**config.mk**
```make
export PLATFORM = asap7
export DESIGN_NAME = led_code_sequencer
export DESIGN_NICKNAME = d
export VERILOG_FILES = /design/src/rtl/led_code_sequencer.sv
export SDC_FILE = /design/constraint.sdc
export NUM_CORES = 1
export LEC_CHECK = 0
export BUFFER_PORTS_ARGS = -buffer_cell BUFx2_ASAP7_75t_R
export CORE_AREA = 1 1 9.9 10.1
export CORNER = WC
export DETAILED_ROUTE_END_ITERATION = 7
export DIE_AREA = 0 0 10.9 11.1
export PLACE_DENSITY = 0.63
export SYNTH_ARGS = -nofsm -noshare
export SYNTH_HDL_FRONTEND = slang
export SYNTH_SLANG_ARGS = --single-unit
```
**constraint.sdc**
```tcl
# times in ps, capacitances in fF
create_clock -name clk -period 580 [get_ports clk]
set_clock_uncertainty 20 [all_clocks]
set_input_delay 29 -clock clk [delete_from_list [all_inputs] [get_ports clk]]
set_output_delay 29 -clock clk [all_outputs]
set_load 1 [all_outputs]
```
**src/rtl/led_code_sequencer.sv**
```systemverilog
// Status LED arbiter/sequencer: grants the LED to the highest-priority valid requester
// and plays its code as N unit-long pulses followed by a dark gap.
//
//  state  | meaning
//  IDLE   | no sequence; led follows idle_led (1 cycle late); arbitrate every cycle
//  ON     | pulse high for one unit
//  OFF    | dark unit between pulses
//  GAP    | dark gap after last pulse; done + re-arbitration on its last cycle
module led_code_sequencer #(
    parameter int UNIT_CYCLES = 2_500_000,
    parameter int GAP_UNITS   = 4
) (
    input  logic       clk,
    input  logic       rst_n,
    input  logic [3:0] req,
    input  logic [3:0] code0,
    input  logic [3:0] code1,
    input  logic [3:0] code2,
    input  logic [3:0] code3,
    input  logic       idle_led,
    output logic       led,
    output logic [3:0] grant,
    output logic       busy,
    output logic       done
);

    localparam int UW = $clog2(UNIT_CYCLES);
    localparam int GW = $clog2(GAP_UNITS + 1);
    localparam logic [UW-1:0] UNIT_LAST = UW'(UNIT_CYCLES - 1);
    localparam logic [UW-1:0] UNIT_PRE  = UW'(UNIT_CYCLES - 2);
    localparam logic [GW-1:0] GAP_LAST  = GW'(GAP_UNITS - 1);

    typedef enum logic [1:0] {S_IDLE, S_ON, S_OFF, S_GAP} state_t;

    state_t        r_state;
    logic [3:0]    r_pcnt;
    logic [UW-1:0] r_unit_cnt;
    logic [GW-1:0] r_gap_cnt;
    logic          r_led;
    logic [3:0]    r_grant;
    logic          r_busy;
    logic          r_done;

    logic [3:0] w_code [4];
    logic [3:0] w_valid;
    logic [3:0] w_win;
    logic [3:0] w_win_code;
    logic       w_any;
    logic       w_tick;

    assign w_code[0] = code0;
    assign w_code[1] = code1;
    assign w_code[2] = code2;
    assign w_code[3] = code3;

    always_comb begin
        w_win      = '0;
        w_win_code = '0;
        for (int i = 0; i < 4; i++) begin
            w_valid[i] = req[i] && (w_code[i] != 4'd0);
        end
        // Descending scan so the lowest valid index is the last (winning) assignment.
        for (int i = 3; i >= 0; i--) begin
            if (w_valid[i]) begin
                w_win      = '0;
                w_win[i]   = 1'b1;
                w_win_code = w_code[i];
            end
        end
    end

    assign w_any  = |w_valid;
    assign w_tick = (r_unit_cnt == UNIT_LAST);

    always_ff @(posedge clk or negedge rst_n) begin
        if (!rst_n) begin
            r_state    <= S_IDLE;
            r_pcnt     <= '0;
            r_unit_cnt <= '0;
            r_gap_cnt  <= '0;
            r_led      <= 1'b0;
            r_grant    <= '0;
            r_busy     <= 1'b0;
            r_done     <= 1'b0;
        end else begin
            r_done <= 1'b0;
            case (r_state)
                S_IDLE: begin
                    r_led      <= idle_led;
                    r_unit_cnt <= '0;
                    r_gap_cnt  <= '0;
                    if (w_any) begin
                        r_state <= S_ON;
                        r_led   <= 1'b1;
                        r_grant <= w_win;
                        r_busy  <= 1'b1;
                        r_pcnt  <= w_win_code;
                    end
                end
                S_ON: begin
                    if (w_tick) begin
                        r_unit_cnt <= '0;
                        r_led      <= 1'b0;
                        if (r_pcnt > 4'd1) begin
                            r_pcnt  <= r_pcnt - 4'd1;
                            r_state <= S_OFF;
                        end else begin
                            r_gap_cnt <= '0;
                            r_state   <= S_GAP;
                        end
                    end else begin
                        r_unit_cnt <= r_unit_cnt + UW'(1);
                    end
                end
                S_OFF: begin
                    if (w_tick) begin
                        r_unit_cnt <= '0;
                        r_led      <= 1'b1;
                        r_state    <= S_ON;
                    end else begin
                        r_unit_cnt <= r_unit_cnt + UW'(1);
                    end
                end
                S_GAP: begin
                    // done is registered, so raise it one cycle ahead of the final GAP cycle.
                    r_done <= (r_unit_cnt == UNIT_PRE) && (r_gap_cnt == GAP_LAST);
                    if (w_tick) begin
                        r_unit_cnt <= '0;
                        if (r_gap_cnt == GAP_LAST) begin
                            r_gap_cnt <= '0;
                            if (w_any) begin
                                r_state <= S_ON;
                                r_led   <= 1'b1;
                                r_grant <= w_win;
                                r_pcnt  <= w_win_code;
                            end else begin
                                r_state <= S_IDLE;
                                r_led   <= idle_led;
                                r_grant <= '0;
                                r_busy  <= 1'b0;
                            end
                        end else begin
                            r_gap_cnt <= r_gap_cnt + GW'(1);
                        end
                    end else begin
                        r_unit_cnt <= r_unit_cnt + UW'(1);
                    end
                end
                default: r_state <= S_IDLE;
            endcase
        end
    end

    assign led   = r_led;
    assign grant = r_grant;
    assign busy  = r_busy;
    assign done  = r_done;

endmodule

```
==> results of run 1 <==
## critical path, stage by stage (launching register included)
cell and delay, ps:
DFFASRHQNx1_ASAP7_75t_R 131, OR4x1_ASAP7_75t_R 74, OR3x1_ASAP7_75t_R 50, OR4x1_ASAP7_75t_R 75, OR4x1_ASAP7_75t_R 71, XOR2x2_ASAP7_75t_R 55
AND2x4_ASAP7_75t_R 26
## layout make-up
type,count,share of cell area (%)
well taps,66,4.72
inverters,20,2.15
clock buffers,7,1.57
repair buffers,47,8.41
flip-flops and latches,38,35.4
tie cells,38,4.08
multi-input cells,175,43.5
clock inverters,1,0.251
## routing by layer
metal  vias up  track usage (%)  part of all wire, %
M1         988                -                    -
M2        1415             14.2                   37
M3         135             13.7                   51
M4          27             1.48                  7.4
M5           0             1.81                  3.9
M6           0                0                    0
M7           -                0                    0
## cell usage in the layout, fill, tap and decap left out, drive strengths merged, types with 3 or more instances in the layout
master     synthesis  final
BUF               10     54
DFFASRHQN         38     38
TIEHI              1     38
NAND2             25     25
AND3              21     21
INV               20     21
AO21              17     17
OR3               16     16
NOR2              13     13
AND2              13     13
OR4               10     10
OR2                9      9
OAI21              6      6
AND4               6      6
AO32               6      6
AOI21              5      5
OA21               5      5
XOR2               3      3
AO22               3      3
## state kept, by name, indices dropped and copies added, names as in the netlist
register    flops
r_pcnt          4
led             1
r_unit_cnt     22
r_gap_cnt       3
busy            1
grant           4
done            1
r_state         2
## worst paths after layout
| kind | start | end | slack (ps) | cells after the start |
|---|---|---|---|---|
| setup / recovery | r_unit_cnt[0]$_DFF_PN0_ | r_unit_cnt[21]$_DFF_PN0_ | 53 | 6 |
| hold / removal | req[1] | grant[3]$_DFFE_PN0P_ | 6 | 4 |
| setup reg to reg | r_unit_cnt[0]$_DFF_PN0_ | r_unit_cnt[21]$_DFF_PN0_ | 53 | 6 |
| hold reg to reg | r_gap_cnt[2]$_DFFE_PN0P_ | r_gap_cnt[2]$_DFFE_PN0P_ | 67 | 1 |
| max in group asynchronous | rst_n | r_unit_cnt[4]$_DFF_PN0_ | 435 | 5 |
| min in group asynchronous | rst_n | r_unit_cnt[5]$_DFF_PN0_ | 7 | 5 |
## through the flow
| stage | setup slack, ps | cell area, um^2 | util, % | instances |
|---|---|---|---|---|
| 6_report | 52.7 | 40.7 | 51.6 | 392 |
| 5_1_grt | 39.2 | 40.7 | 51.6 | 392 |
| 4_1_cts | 50.9 | 40.7 | 51.6 | 392 |
| 3_5_place_dp | 60.4 | 39.3 | 49.8 | 374 |
| 3_3_place_gp | 66.6 | 39.3 | 49.8 | 374 |
| 2_1_floorplan | 15.9 | 35.4 | - | 281 |
## power by group
part / internal [W] / switching [W] / leakage [nW] / total (W)
clock network: 0.0000148 / 0.0000207 / 11.7 / 0.0000355
registers: 0.0000528 / 0.00000897 / 80.6 / 0.0000618
logic: 0.0000183 / 0.0000135 / 304 / 0.0000321
total: 0.0000859 / 0.0000432 / 396 / 0.000129
## kinds of logic (layout without fill, tap and decap cells)
family | Yosys count | after routing | synth area share, %
AOI/OAI and AO/OA | 53 | 53 | 18.4
xor gates and xnor gates | 5 | 5 | 2.37
buffers and inverters | 30 | 75 | 4.79
DFF | 38 | 38 | 42.7
other | 1 | 38 | 0.130
and+or+nand+nor | 117 | 117 | 31.6
==> report_table.html, run 1 <==
<table>
<tr><th>Metric</th><th>Value</th></tr>
<tr><th colspan="2">Power</th></tr>
<tr><td>Leakage power summed over all cells</td><td>396 nW</td></tr>
<tr><td>Total chip power</td><td>0.000129 W</td></tr>
<tr><td>P per Cell Area</td><td>3180 nW/um^2</td></tr>
<tr><td>Worst VDD drop</td><td>0.944 mV</td></tr>
<tr><th colspan="2">Timing</th></tr>
<tr><td>Share of the cycle needed by the critical path after routing</td><td>90.9%</td></tr>
<tr><td>Transition at the pin with the smallest max-transition slack</td><td>206 ps</td></tr>
<tr><td>Unrepaired setup endpoints after global routing</td><td>false</td></tr>
<tr><td>Minimum period implied by the final worst setup slack</td><td>527 ps</td></tr>
<tr><td>Maximum clock rate</td><td>1900 MHz</td></tr>
<tr><td>Final setup viols</td><td>0</td></tr>
<tr><td>Max-Slew Margin vs Limit</td><td>35.5%</td></tr>
<tr><td>Final TNS setup</td><td>0 ps</td></tr>
<tr><td>Final worst hold slack</td><td>5.61 ps</td></tr>
<tr><td>Final hold violation count</td><td>0</td></tr>
<tr><td>Max-slew violation count</td><td>0</td></tr>
<tr><th colspan="2">Die</th></tr>
<tr><td>Die Width</td><td>10.9 um</td></tr>
<tr><td>Starting Density</td><td>42.8%</td></tr>
<tr><td>Number of primary I/O pins</td><td>30</td></tr>
<tr><td>Number of placement rows</td><td>33</td></tr>
<tr><td>Die boundary height</td><td>11.1 um</td></tr>
<tr><td>DIE AREA</td><td>121 um^2</td></tr>
<tr><td>Core Region</td><td>78.9 um^2</td></tr>
<tr><th colspan="2">CTS</th></tr>
<tr><td>CTS sink count</td><td>38</td></tr>
<tr><td>H-tree depth</td><td>2</td></tr>
<tr><td>Number of buffers added by the clock tree synthesis step</td><td>5</td></tr>
<tr><td>Clock Path Buffers</td><td>2</td></tr>
<tr><td>Clock root buffer</td><td>BUFx2_ASAP7_75t_R</td></tr>
<tr><td># resized after CTS</td><td>0</td></tr>
<tr><td>Buffers inserted during post-CTS setup optimization</td><td>0</td></tr>
<tr><td>TritonCTS clock tree</td><td>done</td></tr>
<tr><td>Reg clk slew, reported paths</td><td>55 ps</td></tr>
<tr><td>Clock network latency to the later pin of the worst-skew pair</td><td>82 ps</td></tr>
<tr><td>Count of hold-fix buffers inserted at cts</td><td>10</td></tr>
<tr><th colspan="2">Logic synthesis</th></tr>
<tr><td>Post-synthesis async set-or-reset flop share</td><td>100%</td></tr>
<tr><td>Cell area after synthesis</td><td>33.8 um^2</td></tr>
<tr><td>Sequential cell area fraction in the yosys report</td><td>42.7%</td></tr>
<tr><td>Cell variety after synth</td><td>32</td></tr>
<tr><td>Synth top area share</td><td>42.7%</td></tr>
<tr><td>Most used DFF post-synth</td><td>DFFASRHQNx1_ASAP7_75t_R</td></tr>
<tr><td>Flip-flop and latch count after synthesis</td><td>38</td></tr>
<tr><td>Warnings from Yosys</td><td>1</td></tr>
<tr><td>Largest cells by area after synthesis</td><td>DFFASRHQNx1_ASAP7_75t_R 43%, NAND2x1_ASAP7_75t_R 6.5%, AND3x1_ASAP7_75t_R 5.4%</td></tr>
<tr><td>Most repeated cell in the gate-level netlist after synthesis</td><td>DFFASRHQNx1_ASAP7_75t_R</td></tr>
<tr><td>Cell type with the highest aggregate area in the netlist</td><td>DFFASRHQNx1_ASAP7_75t_R</td></tr>
<tr><td>Cell types with the highest counts after synthesis</td><td>38 x DFFASRHQNx1_ASAP7_75t_R, 25 x NAND2x1_ASAP7_75t_R, 21 x AND3x1_ASAP7_75t_R, 20 x INVx1_ASAP7_75t_R, 17 x AO21x1_ASAP7_75t_R</td></tr>
<tr><td>Synth Area per Inst</td><td>0.138 um^2</td></tr>
<tr><td>Cells after synthesis</td><td>244</td></tr>
<tr><th colspan="2">Global route</th></tr>
<tr><td>Vias in the first global route</td><td>2,386</td></tr>
<tr><td>Pin count of the biggest net entering global routing</td><td>33</td></tr>
<tr><td>GRT Overall Usage</td><td>6.44%</td></tr>
<tr><td>GRT Residual Overflow</td><td>0</td></tr>
<tr><td>Global-route wire length before repair</td><td>1.04 mm</td></tr>
<tr><th colspan="2">Place</th></tr>
<tr><td>Gp weighted congestion</td><td>0.575</td></tr>
<tr><td>Number of buffers added on ports</td><td>29</td></tr>
<tr><td>Post-detail-place hpwl</td><td>461 um</td></tr>
<tr><th colspan="2">Routing</th></tr>
<tr><td>Detailed-routed wire length on M4</td><td>46 um</td></tr>
<tr><td>Length of routed wiring on M2</td><td>231 um</td></tr>
<tr><td>Average via count per standard cell</td><td>6.54</td></tr>
<tr><td>Total iterations of the first detailed-routing run</td><td>4</td></tr>
<tr><td>Total via count after detailed routing</td><td>2,565</td></tr>
<tr><td>DRT iter0 DRCs</td><td>94</td></tr>
<tr><td>Remaining routing DRC violations</td><td>0</td></tr>
<tr><td>M3 Routed Length</td><td>315 um</td></tr>
<tr><td>Routed wire length</td><td>618 um</td></tr>
<tr><td>Per-cell routed wire length</td><td>1.58 um</td></tr>
<tr><td>Antenna viol nets, final</td><td>0</td></tr>
<tr><th colspan="2">Setup path</th></tr>
<tr><td>Arrival @ worst endpoint</td><td>563 ps</td></tr>
<tr><td>Endpoint class of the critical path</td><td>flop</td></tr>
<tr><td>Setup CP Type</td><td>flop to flop</td></tr>
<tr><td>Maximum fanout count along the critical path</td><td>6</td></tr>
<tr><td>Critical path launch point type</td><td>flop</td></tr>
<tr><td>Data required time at the worst endpoint</td><td>615 ps</td></tr>
<tr><th colspan="2">Min path</th></tr>
<tr><td>Type of the worst min-delay path</td><td>primary input to flop</td></tr>
<tr><th colspan="2">Layout</th></tr>
<tr><td>Share of cells above drive strength 1</td><td>28.5%</td></tr>
<tr><td>Signed area change from the synthesized netlist to the final layout</td><td>20.6%</td></tr>
<tr><td>Filler Cell Count</td><td>433</td></tr>
<tr><td>Sequential cell area</td><td>14.4 um^2</td></tr>
<tr><td>Multi-input logic area</td><td>17.7 um^2</td></tr>
<tr><td># diodes</td><td>0</td></tr>
<tr><td>Final layout net count</td><td>348</td></tr>
<tr><th colspan="2">Run</th></tr>
<tr><td>Max-capacitance violation count</td><td>0</td></tr>
<tr><th colspan="2">Outcome</th></tr>
<tr><td>Run status</td><td>completed</td></tr>
</table>
Power figures use the tool's default switching activity.
==> inputs of run 2 (changes only) <==
- BUFFER_PORTS_ARGS: -buffer_cell BUFx2_ASAP7_75t_R -> -buffer_cell BUFx4_ASAP7_75t_R
- CORE_AREA: 1 1 9.9 10.1 -> 1.5 1.5 10.4 10.6
- DIE_AREA: 0 0 10.9 11.1 -> 0 0 11.9 12.1
==> report_table.html, run 2 (synthesized netlist as in run 1, its figures left out) <==
<table>
<tr><th>Metric</th><th>Value</th></tr>
<tr><th colspan="2">Outcome</th></tr>
<tr><td>Run status</td><td>completed</td></tr>
<tr><th colspan="2">Place</th></tr>
<tr><td>Gp weighted congestion</td><td>0.543 (-5.5%)</td></tr>
<tr><td>Post-detail-place hpwl</td><td>509 um (+10%)</td></tr>
<tr><td>Number of buffers added on ports</td><td>29 (unchanged)</td></tr>
<tr><td>Placed cell area</td><td>40.1 um^2 (+2.2%)</td></tr>
<tr><td>Placement Setup Slack</td><td>58.1 ps (-2.24 ps)</td></tr>
<tr><th colspan="2">CTS</th></tr>
<tr><td>Clock root buffer</td><td>BUFx2_ASAP7_75t_R</td></tr>
<tr><td>Reg clk slew, reported paths</td><td>56 ps (about the same)</td></tr>
<tr><td>Clock network latency to the later pin of the worst-skew pair</td><td>82 ps (about the same)</td></tr>
<tr><td>CTS sink count</td><td>38 (unchanged)</td></tr>
<tr><td>Buffers inserted during post-CTS setup optimization</td><td>0 (unchanged)</td></tr>
<tr><td>Clock Path Buffers</td><td>2 (unchanged)</td></tr>
<tr><td>TritonCTS clock tree</td><td>done</td></tr>
<tr><td>H-tree depth</td><td>2 (unchanged)</td></tr>
<tr><td>Count of hold-fix buffers inserted at cts</td><td>8 (-2)</td></tr>
<tr><td>Number of buffers added by the clock tree synthesis step</td><td>5 (unchanged)</td></tr>
<tr><th colspan="2">Timing</th></tr>
<tr><td>Maximum clock rate</td><td>1890 MHz (-0.10%)</td></tr>
<tr><td>Final setup viols</td><td>0 (unchanged)</td></tr>
<tr><td>Transition at the pin with the smallest max-transition slack</td><td>162 ps (-44.6 ps)</td></tr>
<tr><td>Final worst setup slack</td><td>52.2 ps (-0.528 ps)</td></tr>
<tr><td>Unrepaired setup endpoints after global routing</td><td>false</td></tr>
<tr><td>Final TNS setup</td><td>0 ps (unchanged)</td></tr>
<tr><td>Max-Slew Margin vs Limit</td><td>49.4% (+14 points)</td></tr>
<tr><td>Share of the cycle needed by the critical path after routing</td><td>91.0% (+0.091 points)</td></tr>
<tr><td>Minimum period implied by the final worst setup slack</td><td>528 ps (+0.528 ps)</td></tr>
<tr><td>Max-slew violation count</td><td>0 (unchanged)</td></tr>
<tr><td>Final hold violation count</td><td>0 (unchanged)</td></tr>
<tr><th colspan="2">Setup path</th></tr>
<tr><td>Critical path launch point type</td><td>flop</td></tr>
<tr><td>Setup slack, reg-to-reg</td><td>52 ps (about the same)</td></tr>
<tr><td>Crit path from</td><td>r_unit_cnt[0]$_DFF_PN0_</td></tr>
<tr><td>Count of buffering cells on the critical path with inverters included</td><td>0 (unchanged)</td></tr>
<tr><td>Cell class contributing the biggest share of worst-path delay</td><td>simple AND/OR/NAND/NOR gates</td></tr>
<tr><td>Number of cells on the worst reg-to-reg path</td><td>6 (unchanged)</td></tr>
<tr><td>Arrival @ worst endpoint</td><td>565 ps (+2 ps)</td></tr>
<tr><td>R2r endpoint</td><td>r_unit_cnt[21]$_DFF_PN0_</td></tr>
<tr><td>Data required time at the worst endpoint</td><td>617 ps (about the same)</td></tr>
<tr><td>Crit-path max cell delay</td><td>131 ps (about the same)</td></tr>
<tr><td>Launch point of the worst reg-to-reg path</td><td>r_unit_cnt[0]$_DFF_PN0_</td></tr>
<tr><td>CP Cell Sequence</td><td>OR4x1, OR3x1, OR4x1, OR4x1, XOR2x2, AND2x4</td></tr>
<tr><td>Slowest CP cell</td><td>DFFASRHQNx1_ASAP7_75t_R</td></tr>
<tr><td>Setup CP Type</td><td>flop to flop</td></tr>
<tr><td>Most used cell, CP</td><td>OR4x1_ASAP7_75t_R</td></tr>
<tr><td>Maximum fanout count along the critical path</td><td>6 (unchanged)</td></tr>
<tr><td>Endpoint class of the critical path</td><td>flop</td></tr>
<tr><th colspan="2">Global route</th></tr>
<tr><td>GRT Residual Overflow</td><td>0 (unchanged)</td></tr>
<tr><td>GRT Overall Usage</td><td>5.90% (-0.54 points)</td></tr>
<tr><td>Vias in the first global route</td><td>2,402 (+0.67%)</td></tr>
<tr><td>Pin count of the biggest net entering global routing</td><td>39 (+18%)</td></tr>
<tr><td>Global-route wire length before repair</td><td>1.12 mm (+7.6%)</td></tr>
<tr><th colspan="2">Routing</th></tr>
<tr><td>Antenna viol nets, final</td><td>0 (unchanged)</td></tr>
<tr><td>Routed wire length</td><td>667 um (+7.9%)</td></tr>
<tr><td>Total via count after detailed routing</td><td>2,513 (-2.0%)</td></tr>
<tr><td>Per-cell routed wire length</td><td>1.71 um (+8.5%)</td></tr>
<tr><td>DRT iter0 DRCs</td><td>34 (-64%)</td></tr>
<tr><td>Remaining routing DRC violations</td><td>0 (unchanged)</td></tr>
<tr><td>Total iterations of the first detailed-routing run</td><td>4 (unchanged)</td></tr>
<tr><td>Average via count per standard cell</td><td>6.44 (-1.5%)</td></tr>
<tr><th colspan="2">Min path</th></tr>
<tr><td>Worst Hold Path Cells</td><td>3 (-1)</td></tr>
<tr><td>Hold endpoint</td><td>grant[0]$_DFFE_PN0P_</td></tr>
<tr><td>Type of the worst min-delay path</td><td>primary input to flop</td></tr>
<tr><td>Startpoint of the most critical hold path</td><td>req[0]</td></tr>
<tr><th colspan="2">Run</th></tr>
<tr><td>Max-capacitance violation count</td><td>0 (unchanged)</td></tr>
<tr><th colspan="2">Power</th></tr>
<tr><td>Leakage power summed over all cells</td><td>418 nW (+5.6%)</td></tr>
<tr><td>Total chip power</td><td>0.000130 W (about the same)</td></tr>
<tr><td>P per Cell Area</td><td>3120 nW/um^2 (-1.7%)</td></tr>
<tr><td>Worst VDD drop</td><td>0.936 mV (-0.89%)</td></tr>
<tr><th colspan="2">Layout</th></tr>
<tr><td>Filler Cell Count</td><td>442 (+2.1%)</td></tr>
<tr><td>Final standard cell area without fillers</td><td>41.5 um^2 (+1.8%)</td></tr>
<tr><td>Final layout net count</td><td>346 (-0.57%)</td></tr>
<tr><td>Signed area change from the synthesized netlist to the final layout</td><td>22.8%</td></tr>
<tr><td>Utilization of the core after routing</td><td>52.5% (+0.91 points)</td></tr>
<tr><td># diodes</td><td>0 (unchanged)</td></tr>
<tr><td>Register name with the most flops</td><td>r_unit_cnt</td></tr>
<tr><td>Most frequent cells in the layout</td><td>38 x DFFASRHQNx1_ASAP7_75t_R, 38 x TIEHIx1_ASAP7_75t_R, 29 x BUFx4_ASAP7_75t_R, 25 x NAND2x1_ASAP7_75t_R, 21 x AND3x1_ASAP7_75t_R</td></tr>
<tr><td>Share of cells above drive strength 1</td><td>28.1% (-0.44 points)</td></tr>
<tr><td>Number of flip-flops under the largest register name</td><td>22 (unchanged)</td></tr>
<tr><th colspan="2">Die</th></tr>
<tr><td>Starting Density</td><td>42.8% (unchanged)</td></tr>
<tr><td>Die boundary height</td><td>12.1 um (+9.0%)</td></tr>
<tr><td>Die Width</td><td>11.9 um (+9.2%)</td></tr>
<tr><td>Number of primary I/O pins</td><td>30 (unchanged)</td></tr>
<tr><td>Core Region</td><td>78.9 um^2 (unchanged)</td></tr>
<tr><td>DIE AREA</td><td>144 um^2 (+19%)</td></tr>
<tr><td>Number of placement rows</td><td>33 (unchanged)</td></tr>
</table>
## run 2: final cells by class
class	count	area, um^2	area share (%)
flip-flops and latches	38	14.4	34.8
clock buffers	6	0.539	1.30
tie cells	38	1.66	4.01
multi-input cells	175	17.7	42.7
inverters	20	0.875	2.11
clock inverters	2	0.146	0.352
repair buffers	45	4.20	10.1
well taps	66	1.92	4.64
## run 2: power breakdown
| part | leakage, nW | switching [W] | internal (W) |
|---|---|---|---|
| registers | 80.6 | 0.00000910 | 0.0000528 |
| logic | 328 | 0.0000137 | 0.0000199 |
| clock network | 10.1 | 0.0000209 | 0.0000126 |
## run 2: worst min-delay path: cells and delay by family
| kind | cells | cell delay, ps |
|---|---|---|
| simple gates | 1 | 36 |
| compound gates | 1 | 31 |
| buf+inv | 1 | 40 |
## run 2: worst max path at each step
stage,endpoint,cells past startpoint
final,r_unit_cnt[21]$_DFF_PN0_,6
after global routing,r_unit_cnt[21]$_DFF_PN0_,6
after global placement,r_unit_cnt[21]$_DFF_PN0_,6
after detailed placement,r_unit_cnt[21]$_DFF_PN0_,6
after floorplan,r_unit_cnt[21]$_DFF_PN0_,7
after CTS,r_unit_cnt[21]$_DFF_PN0_,6
## run 2: metal layers
| metal | wire [um] | track usage, % | vias to the layer above |
|---|---|---|---|
| M7 | 0 | 0 | - |
| M4 | 44 | 1.53 | 29 |
| M2 | 248 | 12.5 | 1386 |
| M6 | 0 | 0 | 0 |
| M3 | 341 | 12.5 | 114 |
| M5 | 33 | 2.08 | 0 |
| M1 | - | - | 984 |
## run 2: stage by stage
stage	hold slack, ps	instances
floorplan	-19.2	281
global placement	45.9	374
detailed placement	48.3	374
CTS	2.45	390
global route	1.01	390
finish	3.57	390
==> inputs of run 3 (changes only) <==
--- a/config.mk
+++ b/config.mk
@@ -7,9 +7,10 @@
 export LEC_CHECK = 0
 export BUFFER_PORTS_ARGS = -buffer_cell BUFx4_ASAP7_75t_R
-export CORE_AREA = 1.5 1.5 10.4 10.6
+export CORE_AREA = 1.5 1.5 9.6 9.8
 export CORNER = WC
 export DETAILED_ROUTE_END_ITERATION = 7
-export DIE_AREA = 0 0 11.9 12.1
-export PLACE_DENSITY = 0.63
+export DIE_AREA = 0 0 11.1 11.3
+export PLACE_DENSITY = 0.74
+export SLEW_MARGIN = 20
 export SYNTH_ARGS = -nofsm -noshare
 export SYNTH_HDL_FRONTEND = slang
--- a/constraint.sdc
+++ b/constraint.sdc
@@ -4,3 +4,3 @@
 set_input_delay 29 -clock clk [delete_from_list [all_inputs] [get_ports clk]]
 set_output_delay 29 -clock clk [all_outputs]
-set_load 1 [all_outputs]
+set_load 10 [all_outputs]
==> report_table.html, run 3 (synthesized netlist as in run 1, its figures left out) <==
<table>
<tr><th>Metric</th><th>Value</th></tr>
<tr><th colspan="2">Outcome</th></tr>
<tr><td>Run status</td><td>completed</td></tr>
<tr><th colspan="2">Power</th></tr>
<tr><td>Leakage power summed over all cells</td><td>416 nW (-0.51%)</td></tr>
<tr><td>Net Sw Frac</td><td>36.2% (+2.4 points)</td></tr>
<tr><td>P per Cell Area</td><td>3130 nW/um^2 (+0.22%)</td></tr>
<tr><td>Share of power burned in combinational logic</td><td>28.5% (+2.3 points)</td></tr>
<tr><td>Net switching power</td><td>0.0000467 W (+6.7%)</td></tr>
<tr><td>Worst VDD drop</td><td>1.07 mV (+15%)</td></tr>
<tr><td>Proportion of power drawn by the clock network</td><td>23.4% (-2.5 points)</td></tr>
<tr><td>Portion of total power attributed to sequential cells</td><td>48.1% (+0.3 points)</td></tr>
<tr><td>Int Pwr</td><td>0.0000819 W (-4.0%)</td></tr>
<tr><th colspan="2">Routing</th></tr>
<tr><td>Length of routed wiring on M2</td><td>265 um (+6.9%)</td></tr>
<tr><td>Total iterations of the first detailed-routing run</td><td>4 (unchanged)</td></tr>
<tr><td>Average via count per standard cell</td><td>6.51 (+1.0%)</td></tr>
<tr><td>DRT iter0 DRCs</td><td>62 (+82%)</td></tr>
<tr><td>Detailed-routed wire length on M4</td><td>61 um (+39%)</td></tr>
<tr><td>Remaining routing DRC violations</td><td>0 (unchanged)</td></tr>
<tr><td>M3 Routed Length</td><td>303 um (-11%)</td></tr>
<tr><td>Routed wire length</td><td>640 um (-4.0%)</td></tr>
<tr><td>Antenna viol nets, final</td><td>0 (unchanged)</td></tr>
<tr><td>Per-cell routed wire length</td><td>1.67 um (-2.5%)</td></tr>
<tr><td>Total via count after detailed routing</td><td>2,499 (-0.56%)</td></tr>
<tr><th colspan="2">Die</th></tr>
<tr><td>Number of primary I/O pins</td><td>30 (unchanged)</td></tr>
<tr><td>Die boundary height</td><td>11.3 um (-6.6%)</td></tr>
<tr><td>Number of placement rows</td><td>30 (-9.1%)</td></tr>
<tr><td>Die Width</td><td>11.1 um (-6.7%)</td></tr>
<tr><td>Starting Density</td><td>51.8% (+9.0 points)</td></tr>
<tr><td>Core Region</td><td>65.2 um^2 (-17%)</td></tr>
<tr><td>DIE AREA</td><td>125 um^2 (-13%)</td></tr>
<tr><th colspan="2">Setup path</th></tr>
<tr><td>Worst path depth</td><td>6 (unchanged)</td></tr>
<tr><td>Maximum fanout count along the critical path</td><td>6 (unchanged)</td></tr>
<tr><td>Most used cell, CP</td><td>OR4x1_ASAP7_75t_R</td></tr>
<tr><td>Arrival @ worst endpoint</td><td>567 ps (+2 ps)</td></tr>
<tr><td>Endpoint class of the critical path</td><td>flop</td></tr>
<tr><td>CP Cell Sequence</td><td>OR4x1, OR3x1, OR4x1, OR4x1, XOR2x2, AND2x4</td></tr>
<tr><td>Crit path from</td><td>r_unit_cnt[0]$_DFF_PN0_</td></tr>
<tr><td>Setup CP Type</td><td>flop to flop</td></tr>
<tr><td>Data required time at the worst endpoint</td><td>616 ps (about the same)</td></tr>
<tr><td>Slowest CP cell</td><td>DFFASRHQNx1_ASAP7_75t_R</td></tr>
<tr><td>Launch point of the worst reg-to-reg path</td><td>r_unit_cnt[0]$_DFF_PN0_</td></tr>
<tr><td>Critical path launch point type</td><td>flop</td></tr>
<tr><td>Cell class contributing the biggest share of worst-path delay</td><td>simple AND/OR/NAND/NOR gates</td></tr>
<tr><td>Crit-path max cell delay</td><td>131 ps (about the same)</td></tr>
<tr><td>Count of buffering cells on the critical path with inverters included</td><td>0 (unchanged)</td></tr>
<tr><td>Number of cells on the worst reg-to-reg path</td><td>6 (unchanged)</td></tr>
<tr><th colspan="2">Timing</th></tr>
<tr><td>Max-slew violation count</td><td>0 (unchanged)</td></tr>
<tr><td>Max-Slew Margin vs Limit</td><td>49.6% (+0.17 points)</td></tr>
<tr><td>Final worst setup slack</td><td>49.1 ps (-3.09 ps)</td></tr>
<tr><td>Share of the cycle needed by the critical path after routing</td><td>91.5% (+0.53 points)</td></tr>
<tr><td>Unrepaired setup endpoints after global routing</td><td>false</td></tr>
<tr><td>Final TNS setup</td><td>0 ps (unchanged)</td></tr>
<tr><td>Transition at the pin with the smallest max-transition slack</td><td>161 ps (-0.542 ps)</td></tr>
<tr><td>Final setup viols</td><td>0 (unchanged)</td></tr>
<tr><td>Final hold violation count</td><td>0 (unchanged)</td></tr>
<tr><td>Maximum clock rate</td><td>1880 MHz (-0.58%)</td></tr>
<tr><td>Minimum period implied by the final worst setup slack</td><td>531 ps (+3.09 ps)</td></tr>
<tr><th colspan="2">Layout</th></tr>
<tr><td>Sequential cell area</td><td>14.4 um^2 (unchanged)</td></tr>
<tr><td>Final layout net count</td><td>346 (unchanged)</td></tr>
<tr><td>Number of flip-flops under the largest register name</td><td>22 (unchanged)</td></tr>
<tr><td>Share of cells above drive strength 1</td><td>28.1% (unchanged)</td></tr>
<tr><td>Most frequent cells in the layout</td><td>38 x DFFASRHQNx1_ASAP7_75t_R, 38 x TIEHIx1_ASAP7_75t_R, 29 x BUFx4_ASAP7_75t_R, 25 x NAND2x1_ASAP7_75t_R, 21 x AND3x1_ASAP7_75t_R</td></tr>
<tr><td>Filler Cell Count</td><td>353 (-20%)</td></tr>
<tr><td># diodes</td><td>0 (unchanged)</td></tr>
<tr><td>Signed area change from the synthesized netlist to the final layout</td><td>22.0%</td></tr>
<tr><td>Register name with the most flops</td><td>r_unit_cnt</td></tr>
<tr><td>Multi-input logic area</td><td>17.7 um^2 (unchanged)</td></tr>
<tr><th colspan="2">CTS</th></tr>
<tr><td>Clock Path Buffers</td><td>2 (unchanged)</td></tr>
<tr><td>Number of buffers added by the clock tree synthesis step</td><td>5 (unchanged)</td></tr>
<tr><td>H-tree depth</td><td>2 (unchanged)</td></tr>
<tr><td>CTS sink count</td><td>38 (unchanged)</td></tr>
<tr><td>Clock network latency to the later pin of the worst-skew pair</td><td>82 ps (about the same)</td></tr>
<tr><td>Buffers inserted during post-CTS setup optimization</td><td>0 (unchanged)</td></tr>
<tr><td>Clock root buffer</td><td>BUFx2_ASAP7_75t_R</td></tr>
<tr><td>Reg clk slew, reported paths</td><td>55 ps (about the same)</td></tr>
<tr><td>TritonCTS clock tree</td><td>done</td></tr>
<tr><th colspan="2">Global route</th></tr>
<tr><td>GRT Residual Overflow</td><td>0 (unchanged)</td></tr>
<tr><td>Vias in the first global route</td><td>2,254 (-6.2%)</td></tr>
<tr><td>Pin count of the biggest net entering global routing</td><td>39 (unchanged)</td></tr>
<tr><td>GRT Overall Usage</td><td>6.36% (+0.46 points)</td></tr>
<tr><td>Global-route wire length before repair</td><td>1.05 mm (-6.7%)</td></tr>
<tr><th colspan="2">Place</th></tr>
<tr><td>Post-detail-place hpwl</td><td>483 um (-5.3%)</td></tr>
<tr><td>Gp weighted congestion</td><td>0.552 (+1.7%)</td></tr>
<tr><td>Number of buffers added on ports</td><td>29 (unchanged)</td></tr>
<tr><td>Placement Setup Slack</td><td>56.8 ps (-1.33 ps)</td></tr>
<tr><th colspan="2">Min path</th></tr>
<tr><td>Startpoint of the most critical hold path</td><td>req[1]</td></tr>
<tr><td>Type of the worst min-delay path</td><td>primary input to flop</td></tr>
<tr><td>Worst Hold Path Cells</td><td>4 (+1)</td></tr>
<tr><th colspan="2">Run</th></tr>
<tr><td>Max-capacitance violation count</td><td>0 (unchanged)</td></tr>
</table>
-- run 3: changes by cell type in the layout (fill, tap and decap cells not counted) --
cell               before  now
BUFx8_ASAP7_75t_R       1    0
INVx5_ASAP7_75t_R       0    1
-- run 3: layout make-up --
class	instances	share of cell area, %
Clock buffer	5	0.885
Tap cell	60	4.25
Timing Repair Buffer	45	10.2
Sequential cell	38	35.0
Inverter	20	2.12
Multi-Input combinational cell	175	43.0
Tie cell	38	4.03
Clock inverter	3	0.602
-- run 3: worst paths after layout --
check | slack, ps | endpoint
worst min-delay path | 16 | grant[3]$_DFFE_PN0P_
worst max-delay path | 49 | r_unit_cnt[21]$_DFF_PN0_
worst min register to register | 65 | r_gap_cnt[2]$_DFFE_PN0P_
worst max register to register | 49 | r_unit_cnt[21]$_DFF_PN0_
max in group asynchronous | 475 | r_gap_cnt[1]$_DFFE_PN0P_
min in group asynchronous | 18 | r_pcnt[2]$_DFFE_PN0P_
-- run 3: repair_timing --
action | in CTS | in global routing
hold endpoints to repair | 41 | 1
hold buffers | 8 | 1
setup endpoints to repair | 0 | 0
-- run 3: tightest hold or removal path, cell delays in order --
cell                 delay (ps)
BUFx4_ASAP7_75t_R            30
AOI21x1_ASAP7_75t_R          28
AND3x1_ASAP7_75t_R           30
AO21x1_ASAP7_75t_R           29
-- run 3: per-stage QoR --
step | power [W] | cells | cell area, um^2 | util [%] | hold WS, ps
global placement | 0.0000984 | 367 | 39.9 | 61.2 | 45.1
detailed placement | 0.0000989 | 367 | 39.9 | 61.2 | 45.7
finish | 0.000129 | 384 | 41.2 | 63.2 | 15.7
global route | 0.000134 | 384 | 41.2 | 63.2 | 10.2
floorplan | 0.0000897 | 281 | 35.4 | - | -19.2
CTS | 0.000129 | 383 | 41.1 | 63.1 | 3.70
-- run 3: power groups by stage --
stage,clock network [W],registers [W],logic (W)
final,0.0000302,0.0000621,0.0000367
after global routing,0.0000331,0.0000628,0.0000386
after CTS,0.0000310,0.0000620,0.0000365
after detailed placement,0,0.0000635,0.0000354
after global placement,0,0.0000629,0.0000354
after floorplan,0,0.0000624,0.0000273
-- run 3: routing by layer --
| metal | track usage [%] | share of wire, % | up-vias |
|---|---|---|---|
| M6 | 0 | 0 | 0 |
| M1 | - | - | 984 |
| M5 | 1.45 | 1.6 | 0 |
| M4 | 1.70 | 9.5 | 9 |
| M2 | 15.1 | 41 | 1355 |
| M7 | 0 | 0 | - |
| M3 | 12.6 | 47 | 151 |
